File: config.mk
export PLATFORM = asap7
export DESIGN_NAME = sr_cmd_gen
export DESIGN_NICKNAME = d
export VERILOG_FILES = /design/src/rtl/sr_cmd_gen.sv
export SDC_FILE = /design/constraint.sdc
export NUM_CORES = 1
export LEC_CHECK = 0
export BUFFER_PORTS_ARGS = -buffer_cell BUFx2_ASAP7_75t_R
export CAP_MARGIN = 30
export CORE_UTILIZATION = 60
export CORNER = TC
export DETAILED_ROUTE_END_ITERATION = 10
export PLACE_DENSITY_LB_ADDON = 0.3
export SLEW_MARGIN = 5
export SYNTH_ARGS = -nofsm -noshare
export SYNTH_HDL_FRONTEND = slang
export SYNTH_SLANG_ARGS = --single-unit
File: constraint.sdc
# times in ps, capacitances in fF
create_clock -name clk -period 270 [get_ports clk]
set_input_delay 27 -clock clk [delete_from_list [all_inputs] [get_ports clk]]
set_output_delay 27 -clock clk [all_outputs]
set_load 5 [all_outputs]
File: src/rtl/sr_cmd_gen.sv
// Button-to-SR command stage: sync, debounce, arbitrate, pulse, hold-off.
// Optional toggle button enabled by defining SR_CMD_TOGGLE_EN.
module sr_cmd_gen #(
  parameter int DEBOUNCE_CYCLES = 4,
  parameter int HOLDOFF_CYCLES  = 3,
  parameter int CNT_W           = 8
) (
  input  logic clk,
  input  logic rst,
  input  logic set_btn,
  input  logic clr_btn,
`ifdef SR_CMD_TOGGLE_EN
  input  logic tog_btn,
`endif
  output logic s_out,
  output logic r_out,
  output logic conflict,
  output logic busy
);

`ifdef SR_CMD_TOGGLE_EN
  localparam int NB = 3;
`else
  localparam int NB = 2;
`endif

  localparam logic [CNT_W-1:0] DB = CNT_W'(DEBOUNCE_CYCLES);
  localparam logic [CNT_W-1:0] HO = CNT_W'(HOLDOFF_CYCLES);

  typedef enum logic [1:0] {
    IDLE,
    S_PULSE,
    R_PULSE,
    HOLD
  } state_e;

  logic [NB-1:0] btn;
  logic [NB-1:0] sync1_q, sync2_q;
  logic [NB-1:0] stable_q, stable_d;
  logic [NB-1:0] ev_q, ev_d;
  logic [CNT_W-1:0] cnt_q [NB];
  logic [CNT_W-1:0] cnt_d [NB];

  state_e state_q, state_d;
  logic [CNT_W-1:0] hold_q, hold_d;
  logic s_q, r_q, conf_q, busy_q;
  logic conf_d;
  logic multi;

`ifdef SR_CMD_TOGGLE_EN
  logic q_shadow_q, q_shadow_d;
  assign btn = {tog_btn, clr_btn, set_btn};
`else
  assign btn = {clr_btn, set_btn};
`endif

  // Stable level only moves after DB consecutive differing samples.
  always_comb begin
    stable_d = stable_q;
    ev_d     = '0;
    cnt_d    = cnt_q;
    for (int i = 0; i < NB; i++) begin
      if (cnt_q[i] == DB) begin
        stable_d[i] = sync2_q[i];
        ev_d[i]     = sync2_q[i] & ~stable_q[i];
        cnt_d[i]    = '0;
      end else if (sync2_q[i] != stable_q[i]) begin
        cnt_d[i] = (cnt_q[i] == '1) ? cnt_q[i]
                 : cnt_q[i] + 1'b1;
      end else begin
        cnt_d[i] = '0;
      end
    end
  end

  assign multi = |(ev_q & (ev_q - 1'b1));

  always_comb begin
    state_d = state_q;
    hold_d  = hold_q;
    conf_d  = 1'b0;
    unique case (state_q)
      IDLE: begin
        if (multi) begin
          conf_d = 1'b1;
        end else begin
          unique case (1'b1)
            ev_q[0]: state_d = S_PULSE;
            ev_q[1]: state_d = R_PULSE;
`ifdef SR_CMD_TOGGLE_EN
            ev_q[2]: state_d = q_shadow_q ? R_PULSE
                                          : S_PULSE;
`endif
            default: state_d = IDLE;
          endcase
        end
      end
      S_PULSE, R_PULSE: begin
        hold_d  = '0;
        state_d = (HO != '0) ? HOLD : IDLE;
      end
      HOLD: begin
        if (hold_q >= HO - 1'b1) begin
          state_d = IDLE;
        end else begin
          hold_d = hold_q + 1'b1;
        end
      end
      default: state_d = IDLE;
    endcase
  end

`ifdef SR_CMD_TOGGLE_EN
  always_comb begin
    q_shadow_d = q_shadow_q;
    if (state_d == S_PULSE) q_shadow_d = 1'b1;
    if (state_d == R_PULSE) q_shadow_d = 1'b0;
  end

  always_ff @(posedge clk or negedge rst) begin
    if (!rst) q_shadow_q <= 1'b0;
    else      q_shadow_q <= q_shadow_d;
  end
`endif

  always_ff @(posedge clk or negedge rst) begin
    if (!rst) begin
      sync1_q  <= '0;
      sync2_q  <= '0;
      stable_q <= '0;
      ev_q     <= '0;
      cnt_q    <= '{default: '0};
      state_q  <= IDLE;
      hold_q   <= '0;
      s_q      <= 1'b0;
      r_q      <= 1'b0;
      conf_q   <= 1'b0;
      busy_q   <= 1'b0;
    end else begin
      sync1_q  <= btn;
      sync2_q  <= sync1_q;
      stable_q <= stable_d;
      ev_q     <= ev_d;
      cnt_q    <= cnt_d;
      state_q  <= state_d;
      hold_q   <= hold_d;
      s_q      <= (state_d == S_PULSE);
      r_q      <= (state_d == R_PULSE);
      conf_q   <= conf_d;
      busy_q   <= (state_d != IDLE);
    end
  end

  assign s_out    = s_q;
  assign r_out    = r_q;
  assign conflict = conf_q;
  assign busy     = busy_q;

endmodule
==> reports/summary.txt, run 1 <==
status = finished clean
Cell variety after synth = 23
GRT Overall Usage = 6.57%
CTS buffer count = 5
area share of the largest cell type after synthesis = 59.3%
Post-synth top cells = 38 x DFFASRHQNx1, 20 x INVx1, 9 x NOR2x1, 9 x OR3x1
Pwr Density = 15000 nW/um^2
WS Path Type = flop to flop
Internal = 282 uW
Final TNS setup = 0 ps
Site Rows = 23
crit start category = flop
HP Class = primary input to flop
drt total wl = 334 um
clk sink count = 38
H-tree Lvls = 2
worst endpoint data arrival time = 281 ps
diode count = 0
Post-CTS Hold Buffers = 4
CTS Buffer Depth = 2
worst slew pin tran = 165 ps
gpl congestion = 0.504
Psw = 154 uW
Slew Limit Fails = 0
area share of and/or/nand/nor cells after synthesis = 20.2%
Period minus WS final = 243 ps
worst vdd rail ir drop = 6270 uV
Critical Path, Cell by Cell = OR5x1, NOR2x1, AND4x2, AO21x2
worst-path fanout max = 6
most frequent cell after synthesis = DFFASRHQNx1
Final Instance Area = 29.2 sq um
largest area contributor in the netlist = DFFASRHQNx1
average cell area after synthesis = 0.171 sq um
sequential element share of the synthesized area = 59.3%
clk slew on worst S/H paths = 31 ps
final hold vios = 0
Routed Antenna Nets = 0
largest family of logic cells by synthesized area = simple AND/OR/NAND/NOR gates
Starting Density = 61.9%
post-synthesis adder-cell area fraction = 0%
CORE AREA = 39.2 sq um
TritonCTS clock tree = done
Clk network pwr share = 22.9%
Critical Path RT = 308 ps
RSZ-0062 raised after global routing = no
Ys Warns = 1
total of max-cap violations = 0
Congestion Overflow GR = 0
Post CTS Setup Buffer Count = 0
Iter 0 DRT Violations = 19
via density per instance = 5.70
Syn Std Cell Area = 24.3 sq um
share of cells above drive strength 1 = 29.9%
I/O Buffers = 7
largest net degree at the start of global routing = 39
post-synthesis compound-gate area fraction = 10.4%
post-CTS sizing = 0
Sw Share = 35.4%
total power = 436 uW
root buffer cell = BUFx2
Comb pwr share = 36.6%
Setup violations, final = 0
Leak Pwr = 18.4 nW
first-pass GRT wire length = 569 um
crit end category = flop
DP Area = 28.0 sq um
Layout Utilization = 74.4%
insertion delay to the later sink of the worst-skew pair = 51 ps
die width = 8.36 um
HPWL after DPL = 247 um
Slowest cell on crit path = DFFASRHQNx1
Sequential Power Share = 40.5%
Clock Skew = 4.72 ps
Worst slew margin = 48.4%
post-synthesis xor/xnor area fraction = 5.94%
Die Y = 8.36 um
number of global-route vias before repair = 1364
Area growth syn-to-layout = 20.1%
Tcrit/Tclk final = 89.8%
worst setup margin = 27.4 ps
Area contributors post-synth = DFFASRHQNx1 59%, XOR2x2 5.3%, INVx1 3.6%
post-DR wirelength/cell = 1.35 um
ys async rst share = 100%
Synth Register Bits = 38
drt drc = 0
vias = 1409
num ports = 8
Fmax = 4120 MHz
Top FF cell, synth = DFFASRHQNx1
Die ar. = 69.9 sq um
CP max stage delay = 77 ps
pre-CTS setup slack = 32.2 ps
Final nets = 205
cell count after synthesis = 142
DR pass1 iterations = 2
-- registers in the layout (all words and copies together), names as in the netlist --
register,flops
sync2_q,2
stable_q,2
state_q,2
r_out,1
hold_q,8
ev_q,2
conflict,1
cnt_q,16
busy,1
sync1_q,2
s_out,1
-- worst paths after layout --
path,to,slack [ps],from,depth (start not counted)
max reg2reg,cnt_q[12]$_DFFE_PN0P_,27,cnt_q[11]$_DFFE_PN0P_,4
max,cnt_q[12]$_DFFE_PN0P_,27,cnt_q[11]$_DFFE_PN0P_,4
max in group asynchronous,cnt_q[10]$_DFFE_PN0P_,217,rst,2
min reg2reg,sync2_q[0]$_DFF_PN0_,42,sync1_q[0]$_DFF_PN0_,1
min,sync1_q[0]$_DFF_PN0_,6,set_btn,3
min in group asynchronous,hold_q[7]$_DFFE_PN0P_,14,rst,2
-- cell families (layout without fill, tap and decap cells) --
logic type                after synthesis  in the layout
AOI/OAI and AO/OA                      24             24
xor gates and xnor gates                9              9
buffers and inverters                  21             43
DFF                                    38             38
other                                   1             38
and+or+nand+nor                        49             49
-- cells in the final DEF, fill, tap and decap left out --
cell	instances
AND2x2	4
OR4x1	2
BUFx10	2
AO21x2	6
AND4x1	5
OR2x2	3
OAI21x1	4
BUFx2	17
OR3x1	9
DFFASRHQNx1	38
BUFx3	4
NOR2x2	1
AND5x2	2
INVx1	20
OA21x2	6
XNOR2x2	1
OR5x1	1
AND3x1	4
AO21x1	3
AND4x2	1
XOR2x2	8
TIEHIx1	38
OA211x2	5
NAND2x1	8
NOR2x1	9
-- critical path: cells and delay by family, from the launching register on --
family,cells,cell delay [ps]
flip-flops,1,77
AO/OA/AOI/OAI,1,21
AND/OR/NAND/NOR,3,131
-- power by group through the flow --
| stage | Combinational [mW] | Clock [mW] | Sequential [mW] |
|---|---|---|---|
| after floorplan | 0.124 | 0 | 0.186 |
| after global placement | 0.155 | 0 | 0.180 |
| after detailed placement | 0.158 | 0 | 0.180 |
| after CTS | 0.160 | 0.101 | 0.177 |
| after global routing | 0.167 | 0.106 | 0.179 |
| final | 0.160 | 0.0999 | 0.177 |
-- stage by stage --
step / hold slack, ps / instances
after detailed placement: 32.5 / 235
final: 6.08 / 247
after global routing: 1.95 / 247
after global placement: 32.4 / 235
after floorplan: 5.84 / 179
after CTS: 0.836 / 246
-- area by class of cell --
| cell class | count | area, sq um |
|---|---|---|
| sequential | 38 | 14.4 |
| fill | 182 | 10.1 |
| multi-input combinational | 82 | 8.89 |
| tie | 38 | 1.66 |
| tap | 46 | 1.34 |
| timing repair buffer | 16 | 1.22 |
| inverter | 20 | 0.875 |
| clock buffer | 7 | 0.773 |
-- metal layers --
| layer | part of all wire [%] | global-route usage (%) | wire length [um] |
|---|---|---|---|
| M6 | 0 | 0 | 0 |
| M2 | 36 | 13.7 | 119 |
| M4 | 8.1 | 2.66 | 27 |
| M3 | 55 | 14.1 | 183 |
| M7 | 0 | 0 | 0 |
| M5 | 1.2 | 1.72 | 4 |
Power figures use the tool's default switching activity.
==> run 2, diff against run 1 <==
Settings changed: CORE_ASPECT_RATIO set to 0.75, PLACE_DENSITY set to 0.8, PLACE_DENSITY_LB_ADDON 0.3 to unset.
==> run 2 against run 1 <==
Sequential share of layout area is 0.17 points higher; global-route usage hardly changed; routed wire length is 0.90% lower; via count is 0.50% lower; clock power is 4% higher; first-iteration DRC count is 5.3% higher; final cell count is 2.0% lower; worst hold slack worse by 1.2 ps; power is 0.77% higher; critical path depth stayed put; critical endpoint is now cnt_q[13]$_DFFE_PN0P_.
==> reports/summary.txt, run 2 (synthesized netlist as in run 1, its figures left out) <==
M4 Wirelength = 33 um (+22%)
insertion delay to the later sink of the worst-skew pair = 52 ps (about the same)
worst endpoint data arrival time = 286 ps (+5 ps)
worst slew pin tran = 162 ps (-3.25 ps)
Period minus WS final = 251 ps (+8.18 ps)
crit path from = cnt_q[10]$_DFFE_PN0P_
Critical Path RT = 305 ps (-3 ps)
CORE AREA = 39.4 sq um (+0.33%)
Pwr Density = 15100 nW/um^2 (+1.1%)
first-pass GRT wire length = 586 um (+3.0%)
Congestion Overflow GR = 0 (unchanged)
GRT Overall Usage = 6.56% (-0.017 points)
clk slew on worst S/H paths = 36 ps (+5 ps)
Routed Antenna Nets = 0 (unchanged)
worst vdd rail ir drop = 4780 uV (-24%)
root buffer cell = BUFx2
DP Area = 27.9 sq um (-0.62%)
Worst slew margin = 49.4% (+1.0 points)
Regs by FF count = cnt_q x16, hold_q x8
Clock Skew = 5.61 ps (+0.891 ps)
share of cells above drive strength 1 = 30.2% (+0.35 points)
HP Class = primary input to flop
Tcrit/Tclk final = 92.9% (+3.0 points)
I/O Buffers = 7 (unchanged)
Comb pwr share = 36.1% (-0.5 points)
Site Rows = 20 (-13%)
crit start category = flop
number of flip-flops in the largest register = 16 (unchanged)
Critical Path, Cell by Cell = OR5x1, NOR2x1, AND4x2, AO21x2
drt drc = 0 (unchanged)
Leak Pwr = 18.5 nW (+0.42%)
RSZ-0062 raised after global routing = no
Layout Utilization = 73.9% (-0.51 points)
diode count = 0 (unchanged)
Fmax = 3990 MHz (-3.3%)
Setup violations, final = 0 (unchanged)
WL M3 = 177 um (-3.3%)
Area growth syn-to-layout = 19.7%
DR top layer = M5
CP max stage delay = 80 ps (+3 ps)
drt total wl = 331 um (-0.90%)
Psw = 156 uW (+1.3%)
clk sink count = 38 (unchanged)
Iter 0 DRT Violations = 20 (+1)
largest reg by FF count = cnt_q
HPWL after DPL = 253 um (+2.6%)
number of global-route vias before repair = 1333 (-2.3%)
Internal = 283 uW (+0.48%)
CTS buffer count = 5 (unchanged)
Die ar. = 70.2 sq um (+0.38%)
Final Instance Area = 29.1 sq um (-0.35%)
via density per instance = 5.79 (+1.6%)
largest net degree at the start of global routing = 39 (unchanged)
Slowest cell on crit path = DFFASRHQNx1
reg2reg start = cnt_q[10]$_DFFE_PN0P_
final hold vios = 0 (unchanged)
crit end category = flop
post-DR wirelength/cell = 1.37 um (+1.1%)
worst-path fanout max = 6 (unchanged)
most frequent cells in the layout = 38 x DFFASRHQNx1, 38 x TIEHIx1, 20 x INVx1, 17 x BUFx2
hold_sp = clr_btn
worst setup margin = 19.2 ps (-8.18 ps)
Sw Share = 35.6% (+0.18 points)
M2 Routed Length = 117 um (-1.7%)
pre-CTS setup slack = 30.1 ps (-2.08 ps)
num ports = 8 (unchanged)
die width = 9.35 um (+12%)
Sequential Power Share = 40.2% (-0.3 points)
Slew Limit Fails = 0 (unchanged)
CTS Buffer Depth = 2 (unchanged)
Final TNS setup = 0 ps (unchanged)
Starting Density = 61.7% (-0.21 points)
TritonCTS clock tree = done
WS Path Type = flop to flop
Die Y = 7.51 um (-10%)
H-tree Lvls = 2 (unchanged)
vias = 1402 (-0.50%)
Clk network pwr share = 23.7% (+0.8 points)
total of max-cap violations = 0 (unchanged)
post-CTS sizing = 0 (unchanged)
DR pass1 iterations = 3 (+1)
gpl congestion = 0.564 (+12%)
Final nets = 205 (unchanged)
status = finished clean
==> run 2: changes by cell type in the layout (fill, tap and decap cells not counted) <==
cell,previous run,this run
INVx3,0,1
==> run 2: through the flow <==
stage / power (mW) / instances / hold slack [ps]
after global routing: 0.457 / 242 / 0.341
after detailed placement: 0.339 / 229 / 32.5
after global placement: 0.335 / 229 / 32.4
after CTS: 0.441 / 242 / 2.95
final: 0.440 / 242 / 4.91
after floorplan: 0.309 / 179 / 5.84
==> run 2: critical path, delay by kind of cell (launching register included) <==
family	cells	cell delay (ps)
flip-flops	1	80
AND/OR/NAND/NOR	3	132
AO/OA/AOI/OAI	1	21
==> run 2: area by class of cell <==
class                      count  area [sq um]
clock buffer                   7         0.773
clock inverter                 1        0.0729
fill                         177          10.3
inverter                      20         0.875
multi-input combinational     82          8.89
sequential                    38          14.4
tap                           40          1.17
tie                           38          1.66
timing repair buffer          16          1.22
==> run 2: path summary, 6_finish.rpt <==
check,to,slack (ps),cells after the start
setup / recovery,cnt_q[13]$_DFFE_PN0P_,19,4
hold / removal,sync1_q[1]$_DFF_PN0_,5,3
setup reg to reg,cnt_q[13]$_DFFE_PN0P_,19,4
hold reg to reg,sync2_q[0]$_DFF_PN0_,46,1
max in group asynchronous,sync1_q[0]$_DFF_PN0_,219,2
min in group asynchronous,cnt_q[9]$_DFFE_PN0P_,13,2
==> run 2: timing repair <==
action	in CTS	in global routing
hold buffers	5	0
setup buffers	0	0
endpoints found under the hold margin	3	0
==> run 2: per-layer routing <==
metal	vias to the layer above	GRT usage, %
M2	771	14.7
M6	0	0
M5	0	1.47
M4	6	2.93
M1	550	-
M7	-	0
M3	75	13.2
==> run 2: power groups by stage <==
stage	clock network [mW]	registers, mW	logic [mW]
after global routing	0.110	0.178	0.168
final	0.104	0.177	0.159
after CTS	0.105	0.177	0.160
after global placement	0	0.180	0.155
after floorplan	0	0.186	0.124
after detailed placement	0	0.181	0.158
